**src/rtl/spi_shifter.sv**
```systemverilog
`default_nettype none
// ============================================================================
// Module   : spi_shifter
// Purpose  : SPDR plus 8-bit SPI mode-0 shift register driven by the SPI
//            controller strobes. Define SPI_RX_BUFFER_EN to add a separate
//            receive buffer with overrun detection.
// Revision : 1.0  initial release
// ============================================================================
module spi_shifter #(
  parameter int DATA_W = 8
) (
  input  logic              clk,
  input  logic              rst,
  input  logic              baud_tick,
  input  logic              MSTR,
  input  logic              DORD,
  input  logic              Shifter_en,
  input  logic              SPDR_rd_en,
  input  logic              SPDR_wr_en,
  input  logic              spdr_we,
  input  logic [DATA_W-1:0] spdr_wdata,
  input  logic              spdr_rd,
  input  logic              wcol_clr,
  input  logic              miso_i,
  input  logic              mosi_i,
  output logic              serial_o,
  output logic              serial_oe,
  output logic [2:0]        counter,
  output logic              byte_done,
  output logic [DATA_W-1:0] spdr_rdata,
  output logic              WCOL,
  output logic              OVR
);

  localparam logic [2:0] LAST_BIT = 3'd7;

  logic [DATA_W-1:0] spdr;
  logic [DATA_W-1:0] shreg;
  logic [2:0]        cnt;
  logic              phase;
  logic              rx_bit;
  logic              done_r;
  logic              wcol_r;
  logic              sin;
  logic              tick_en;
  logic              shift_now;
  logic              collide;

  assign sin       = MSTR ? miso_i : mosi_i;
  assign tick_en   = Shifter_en & baud_tick;
  assign shift_now = tick_en & phase;

  assign serial_o  = DORD ? shreg[0] : shreg[DATA_W-1];
  assign serial_oe = Shifter_en;
  assign counter   = cnt;
  assign byte_done = done_r;
  assign WCOL      = wcol_r;

  // Sample on the first tick of a bit, shift on the second; dropping
  // Shifter_en returns the bit sequencer to the start of a byte.
  always_ff @(posedge clk) begin
    if (rst) begin
      shreg  <= '0;
      cnt    <= '0;
      phase  <= 1'b0;
      rx_bit <= 1'b0;
      done_r <= 1'b0;
    end else begin
      done_r <= shift_now & (cnt == LAST_BIT);
      if (Shifter_en) begin
        if (tick_en && !phase) begin
          rx_bit <= sin;
          phase  <= 1'b1;
        end else if (shift_now) begin
          shreg  <= DORD ? {rx_bit, shreg[DATA_W-1:1]} : {shreg[DATA_W-2:0], rx_bit};
          cnt    <= cnt + 3'd1;
          phase  <= 1'b0;
        end
      end else begin
        cnt   <= '0;
        phase <= 1'b0;
        if (SPDR_rd_en) begin
          shreg <= spdr;
        end
      end
    end
  end

`ifdef SPI_RX_BUFFER_EN
  logic [DATA_W-1:0] rx_buf;
  logic              rx_full;
  logic              ovr_r;
  logic              overrun;

  // A read in the same cycle frees the buffer, so that commit is accepted.
  assign overrun    = SPDR_wr_en & rx_full & ~spdr_rd;
  assign collide    = spdr_we & Shifter_en;
  assign spdr_rdata = rx_buf;
  assign OVR        = ovr_r;

  always_ff @(posedge clk) begin
    if (rst) begin
      spdr    <= '0;
      rx_buf  <= '0;
      rx_full <= 1'b0;
      ovr_r   <= 1'b0;
    end else begin
      if (spdr_we && !Shifter_en) begin
        spdr <= spdr_wdata;
      end
      if (SPDR_wr_en && !overrun) begin
        rx_buf  <= shreg;
        rx_full <= 1'b1;
      end else if (spdr_rd) begin
        rx_full <= 1'b0;
      end
      if (spdr_rd) begin
        ovr_r <= 1'b0;
      end else if (overrun) begin
        ovr_r <= 1'b1;
      end
    end
  end
`else
  logic unused_spdr_rd;

  assign unused_spdr_rd = spdr_rd;
  assign collide        = spdr_we & (Shifter_en | SPDR_wr_en);
  assign spdr_rdata     = spdr;
  assign OVR            = 1'b0;

  // The received byte overwrites SPDR ahead of any processor write.
  always_ff @(posedge clk) begin
    if (rst) begin
      spdr <= '0;
    end else if (SPDR_wr_en) begin
      spdr <= shreg;
    end else if (spdr_we && !Shifter_en) begin
      spdr <= spdr_wdata;
    end
  end
`endif

  always_ff @(posedge clk) begin
    if (rst) begin
      wcol_r <= 1'b0;
    end else if (collide) begin
      wcol_r <= 1'b1;
    end else if (wcol_clr) begin
      wcol_r <= 1'b0;
    end
  end

endmodule
`default_nettype wire

```
**config.mk**
```make
export PLATFORM = asap7
export DESIGN_NAME = spi_shifter
export DESIGN_NICKNAME = d
export VERILOG_FILES = /design/src/rtl/spi_shifter.sv
export SDC_FILE = /design/constraint.sdc
export NUM_CORES = 1
export LEC_CHECK = 0
export BUFFER_PORTS_ARGS = -buffer_cell BUFx2_ASAP7_75t_R
export CAP_MARGIN = 20
export CORE_UTILIZATION = 35
export CORNER = BC
export CTS_BUF_LIST = BUFx4_ASAP7_75t_R
export DETAILED_ROUTE_END_ITERATION = 16
export PLACE_DENSITY_LB_ADDON = 0.25
export SLEW_MARGIN = 20
export SYNTH_ARGS = -nofsm -noshare
export SYNTH_HDL_FRONTEND = slang
export SYNTH_SLANG_ARGS = --single-unit
```
**constraint.sdc**
```tcl
# times in ps, capacitances in fF
create_clock -name clk -period 180 [get_ports clk]
set_clock_uncertainty 5 [all_clocks]
set_input_delay 27 -clock clk [delete_from_list [all_inputs] [get_ports clk]]
set_output_delay 27 -clock clk [all_outputs]
set_load 2 [all_outputs]
```
# Yosys cells after proc, flatten, opt, wreduce, memory -nomap -nowiden
# Index checks and enable logic that the tools add are counted.
dict set report totals {
  regBits 23
  input_bits 21
  output_inout_bits 16
}
dict set report classes {
  add_sub_neg 1
  n_eq_ne 3
  muxes 13
  bitwise 7
  n_reduce_logical 12
}
# operator n
set ops {}
lappend ops {{8-bit 2-to-1 mux} 7}
lappend ops {{2-bit nonzero test} 4}
lappend ops {{1-bit 2-to-1 mux} 6}
lappend ops {{1-bit AND} 4}
lappend ops {{2-bit AND reduction} 2}
lappend ops {{3-bit by 1-bit adder with 3-bit output (second input constant)} 1}
lappend ops {{3-bit equality test (second input constant)} 1}
lappend ops {{3-bit AND reduction} 1}
lappend ops {{1-bit logical AND} 2}
lappend ops {{1-bit logical NOT} 2}
lappend ops {{2-bit by 1-bit inequality test with 1-bit output (second input constant)} 1}
lappend ops {{2-bit inequality test (second input constant)} 1}
lappend ops {{1-bit NOT} 2}
lappend ops {{2-bit OR reduction} 1}
lappend ops {{1-bit bitwise OR} 1}

# Logic depth before layout (Yosys ltp)
# Gate-level depths: netlist of the first run.
dict set report depth {
  word_depth 5
  mapped_depth 5
}

# Least setup slack after synthesis of the first run
# Ideal clock, no wire load.
dict set report synth_path {
  path_type {register to register}
  startpoint {register phase}
  endpoint {register shreg[0]}
  arrival_ps 113.4
  required_ps 160.3
  path_slack_ps 46.9
  stages_incl_launch_ff 5
  n_path_buf 0
  cell_sequence {DFFHQNx1 INVx1 AND3x4 NOR2x2 AOI21x1}
}
dict set report synth_via {
  elab_chain_cells 4
  elab_cells_between_ends 6
  cone_classes {2 x eq/ne; 1 x bitwise; 3 x reduce/logical}
}
# item line
set synth_lines {}
lappend synth_lines {{start, declared} 40} ;# logic phase;
lappend synth_lines {{start signal, assigned} 65} ;# phase <= 1'b0;
lappend synth_lines {{start signal, assigned} 73} ;# phase <= 1'b1;
lappend synth_lines {{start signal, assigned} 77} ;# phase <= 1'b0;
lappend synth_lines {{1-bit logical NOT} 71} ;# if (tick_en && !phase) begin
lappend synth_lines {{1-bit logical AND} 71}
lappend synth_lines {{2-bit inequality test (no line)} n/a}
lappend synth_lines {{3-bit AND reduction (no line) *} n/a}
lappend synth_lines {{end signal, assigned} 75} ;# shreg <= DORD ? {rx_bit, shreg[DATA_W-1:1]} : {shreg[DATA_W-2:0], rx_bit};
lappend synth_lines {{end signal, assigned} 83} ;# shreg <= spdr;
lappend synth_lines {{end, declared} 38} ;# logic [DATA_W-1:0] shreg;
# Every way passes the cells marked *; elsewhere a longest branch is shown, timed or not.
# A chain may end at the register's enable or synchronous reset.

# Final worst setup path of the first run
dict set report layout_path {
  startpoint {register shreg[0]}
  endpoint {output port serial_o}
}
dict set report layout_via {
  elab_chain_cells 1
}
# item line
set layout_lines {}
lappend layout_lines {{1-bit 2-to-1 mux} 53} ;# assign serial_o = DORD ? shreg[0] : shreg[DATA_W-1];
lappend layout_lines {{end, declared} 26} ;# output logic serial_o,
# Every way passes these cells.

==> flow_summary.toml, run 1 <==
[routing]
wl_um = 387
wl_m4_um = 36
vias = 1347
drt_pass1_iterations = 2
antenna_left = 0
wl_m3_um = 183
avgRoutedWirePerCell_um = 1.697
drt-m2-wl_um = 148
drc = 0
drt-vias-per-instance = 5.908
drtIter0Drc = 47

[clock_network]
cts.reportedPaths.clkPinSlew_ps = 19
cts_resized = 0
cts_tree = "done"
clk-insertion-delay-late_ps = 40
h-tree-depth = 1
cts-root-buf = "BUFx4"
ctsHoldBuffers = 0
clockBufferDepth = 2
numCtsBuffers = 3
cts_setup_buffers = 0
clkSinkCount = 23

[timing]
finalCriticalPeriod_ps = 168.2
post-route-period-util = 0.9345
worstMarginPinSlew_ps = 61.14
fin_tns_setup_ps = 0
rsz0062_at_grt = "no"
slew_headroom = 0.8089
worst_slack_ps = 11.79
setup_violations = 0
hold_viol = 0
drv_slew = 0
max_freq_ghz = 5.945

[placement]
port_buffers = 34
dp_hpwl_um = 291.4
gp_congestion = 0.4934
dp_worst_setup_slack_ps = 29.82

[grt]
grt_overflow = 0
grtUsageTotal = 0.05872
grt_pass1_vias = 1409
grt_first_pass_wirelength_um = 636
grt_max_degree = 20

[yosys]
yosys.area_share.simple = 0.2342
synth_compound_area_frac = 0.2747
synth_top_area_frac = 0.3728
synth.cell_area_sq_um = 17.99
ys.warnings.count = 1
ys_ff_latch = 23
syn_inst = 144
synth_area_leaders = "DFFHQNx1, AO221x1, AND2x2, OA21x2, AOI21x1"
syn_area_per_cell_sq_um = 0.1249
yosysTopAreaCell = "DFFHQNx1"
synth_comb_area_leader = "compound AO/OA/AOI/OAI gates"
ys_seq_area_frac = 0.3728
syn_nets = 165
synth_fa_ha_area_frac = 0
synth_cell_types = 26
yosys.area_share.xor_xnor = 0.01945

[critical_path]
slowest_delay_ps = 49
crit_family = "flip-flops"
cp_slowest_cell = "DFFHQNx1"
crit_path_start_kind = "flip-flop"
worst_ep_arrival_time_ps = 136
path_max_fanout = 4
worstPathRequired_ps = 148
crit_type = "flip-flop to primary output"
end_kind = "primary output"
crit_buf_inv = 1
path_cells = "AND2x2, AOI21x1, BUFx2"

[job]
max_cap_viol_count = 0

[power]
vdd_ir_drop_max_mv = 3.972
leakagePower_nw = 12.68
p_per_area_nw_per_um2 = 19500

[hold_path]
hold_path_class = "input port to flip-flop"

[cells_and_area]
area_growth_pct = 21.47
post-route-util = 0.4368
drive_gt1_frac = 0.4432
final_nets = 198
num_antenna_cells = 0

[status]
outcome = "completed"

[die]
die_h_um = 9.169
dieArea_sq_um = 84.07
core_sq_um = 50.04
fp.dieW_um = 9.169
initial_core_util = 0.3596
rows = 26
num_io_pins = 37
-- registers in the layout (all words and copies together) (netlist names) --
name	count
spdr_rdata	8
counter	3
rx_bit	1
phase	1
WCOL	1
shreg	8
byte_done	1
-- area by class of cell --
type	count	area, sq um
clock buffer	4	0.4082
timing repair buffer	36	2.654
sequential	23	6.707
inverter	22	1.021
tie	1	0.04374
fill	273	28.18
tap	52	1.516
multi-input combinational	90	9.506
-- cells in the mapped netlist (all sizes together) --
cell / number
OR3: 10
OA211: 7
AND4: 2
TIELO: 1
AO21: 9
BUF: 8
NOR2: 2
OA21: 11
INV: 22
DFFHQN: 23
XNOR2: 2
OR5: 1
AND2: 14
NAND2: 10
AND3: 3
AO221: 8
OR4: 2
AOI21: 9
-- cell families (layout without fill, tap and decap cells) --
group | count (synthesis) | after routing
other | 1 | 1
buffers and inverters | 30 | 62
DFF | 23 | 23
xor gates and xnor gates | 2 | 2
and+or+nand+nor | 44 | 44
AOI/OAI and AO/OA | 44 | 44
-- where the power goes --
part	internal [mW]	switching, mW	leakage [nW]	total [mW]
Combinational	0.0501	0.0447	8.65	0.0948
Clock	0.0534	0.0604	0.304	0.114
Sequential	0.206	0.0117	3.73	0.218
Total	0.309	0.117	12.7	0.426
-- final timing paths --
kind	startpoint	to	slack [ps]	cells past startpoint
setup / recovery	shreg[0]	serial_o	12	3
hold / removal	baud_tick	phase	2	2
hold reg to reg	shreg[4]	shreg[4]	38	1
setup reg to reg	phase	shreg[2]	35	4
-- worst register-to-register path, stage by stage, from the launching register on --
cell and delay (ps):
DFFHQNx1 48, INVx1 18, AND3x4 28, NOR2x2 23, AOI21x1 14
-- routing by layer --
| layer | GRT usage | share of wire | vias up |
|---|---|---|---|
| M7 | 0 | 0 | - |
| M6 | 0 | 0 | 0 |
| M5 | 0.02302 | 0.047 | 0 |
| M4 | 0.02347 | 0.093 | 22 |
| M3 | 0.1192 | 0.47 | 80 |
| M2 | 0.1192 | 0.38 | 695 |
| M1 | - | - | 550 |
-- stage by stage --
stage               area, sq um  cells  hold WS (ps)  power (mW)
finish                    21.86    228         2.302      0.4263
CTS                       21.86    228         2.351      0.4284
floorplan                 17.99    144         27.12      0.2967
detailed placement        21.45    224         37.90      0.3198
global route              21.86    228         1.617      0.4375
global placement          21.45    224         37.26      0.3190
-- cell usage in the layout (no fill, tap or decap), types with 4 or more instances in the layout --
cell      instances
AND2x2           13
AO21x1            9
AO221x1           8
AOI21x1           9
BUFx2            34
BUFx4             4
DFFHQNx1         23
INVx1            19
NAND2x1          10
OA211x2           7
OA21x2           11
OR3x1             9
(Power assumes the default switching activity.)
==> run 2, diff against run 1 <==
--- a/config.mk
+++ b/config.mk
@@ -5,8 +5,9 @@
 export SDC_FILE = /design/constraint.sdc
 export NUM_CORES = 1
 export LEC_CHECK = 0
-export BUFFER_PORTS_ARGS = -buffer_cell BUFx2_ASAP7_75t_R
+export BUFFER_PORTS_ARGS = -buffer_cell BUFx4_ASAP7_75t_R
 export CAP_MARGIN = 20
+export CORE_MARGIN = 0.75
 export CORE_UTILIZATION = 35
 export CORNER = BC
 export CTS_BUF_LIST = BUFx4_ASAP7_75t_R
==> run 2 against run 1 <==
Net effect: maximum frequency is 2.1% lower; critical path depth did not move; via count unchanged.
==> flow_summary.toml, run 2 (synthesis results as in run 1) <==
[timing]
post-route-period-util = 0.9549
rsz0062_at_grt = "no"
setup_violations = 0
drv_slew = 0
slew_headroom = 0.8490
worstMarginPinSlew_ps = 48.34
max_freq_ghz = 5.818
fin_tns_setup_ps = 0
finalCriticalPeriod_ps = 171.9
hold_viol = 0

[critical_path]
r2r_cells = 4
r2r_end = "shreg[2]"
crit_buf_inv = 1
crit_path_start_kind = "flip-flop"
path_max_fanout = 4
slowest_delay_ps = 49
crit_family = "flip-flops"
crit_type = "flip-flop to primary output"
rr_startpoint = "phase"
ff2ff_setup_slack_ps = 34
worstPathRequired_ps = 148
cp_slowest_cell = "DFFHQNx1"
worst_ep_arrival_time_ps = 140
path_cells = "AND2x2, AOI21x1, BUFx4"
end_kind = "primary output"

[grt]
grt_overflow = 0
grt_first_pass_wirelength_um = 607
grt_pass1_vias = 1353
grt_max_degree = 20
grtUsageTotal = 0.06374

[cells_and_area]
num_antenna_cells = 0
area_growth_pct = 26.50
fill_cells = 260
drive_gt1_frac = 0.4400
layout_commonest_cell = "BUFx4"
fin_area_sq_um = 22.76
final_nets = 197
final_cell_mix = "BUFx4, DFFHQNx1, INVx1"

[die]
initial_core_util = 0.3596
fp.dieW_um = 8.669
num_io_pins = 37
rows = 26
die_h_um = 8.669
dieArea_sq_um = 75.15
core_sq_um = 50.04

[clock_network]
cts.reportedPaths.clkPinSlew_ps = 19
cts-root-buf = "BUFx4"
ctsHoldBuffers = 0
cts_resized = 0
numCtsBuffers = 3
cts_tree = "done"
clk-insertion-delay-late_ps = 40
clkSinkCount = 23
h-tree-depth = 1
cts_setup_buffers = 0
clockBufferDepth = 2

[power]
p_comb_frac = 0.239
p_int_mw = 0.3188
swShare = 0.2678
p_per_area_nw_per_um2 = 19130
power_frac_seq = 0.499
p_switching_mw = 0.1166
clkPwrFrac = 0.262
vdd_ir_drop_max_mv = 4.210
leakagePower_nw = 13.71

[hold_path]
hold_end = "phase"
min-delay-start = "baud_tick"
whs_path_depth = 2
hold_path_class = "input port to flip-flop"

[routing]
antenna_left = 0
wl_um = 375
drt_pass1_iterations = 4
drt-vias-per-instance = 5.934
vias = 1347
drc = 0
avgRoutedWirePerCell_um = 1.652
drtIter0Drc = 33

[status]
outcome = "completed"

[placement]
port_buffers = 34
placed_area_sq_um = 22.35
dp_hpwl_um = 268.9
gp_congestion = 0.4868

[job]
max_cap_viol_count = 0
==> run 2: changes by cell type in the layout (fill, tap and decap cells not counted) <==
cell   delta
BUFx2    -34
BUFx4    +34
BUFx3     -1
==> run 2: worst max path at each step <==
stage / from / to / depth (start not counted)
after global placement: Shifter_en / byte_done / 5
after CTS: shreg[0] / serial_o / 3
after floorplan: phase / shreg[0] / 4
final: shreg[0] / serial_o / 3
after detailed placement: Shifter_en / byte_done / 5
after global routing: shreg[0] / serial_o / 3
==> run 2: power groups by stage <==
stage	logic, mW	clock network [mW]	registers, mW
2_1_floorplan	0.0736	0	0.223
3_3_place_gp	0.104	0	0.225
3_5_place_dp	0.104	0	0.225
4_1_cts	0.105	0.116	0.218
5_1_grt	0.109	0.121	0.218
6_report	0.104	0.114	0.217
==> run 2: layout make-up <==
class | instances | area [sq um] | area share
Tap cell | 52 | 1.516 | 0.06662
Clock buffer | 4 | 0.4082 | 0.01794
Timing Repair Buffer | 35 | 3.558 | 0.1563
Tie cell | 1 | 0.04374 | 0.001922
Sequential cell | 23 | 6.707 | 0.2947
Inverter | 22 | 1.021 | 0.04484
Multi-Input combinational cell | 90 | 9.506 | 0.4177
==> run 2: per-layer routing <==
metal  part of all wire  global-route usage  vias to the layer above  wire [um]
M7                    0                   0                        -          0
M6                    0                   0                        0          0
M5                0.045             0.03011                        0         17
M4                0.080             0.02380                       22         30
M3                 0.47              0.1238                       80        176
M2                 0.40              0.1327                      697        149
M1                    -                   -                      548          -
==> run 2: metrics by stage <==
stage	cells	util	power, mW	setup slack, ps	hold WS (ps)
global route	227	0.4548	0.4480	3.315	4.173
CTS	227	0.4548	0.4381	7.421	4.566
floorplan	144	-	0.2967	46.93	27.12
finish	227	0.4548	0.4355	8.110	4.663
detailed placement	223	0.4467	0.3287	24.84	37.74
global placement	223	0.4467	0.3281	24.62	37.46
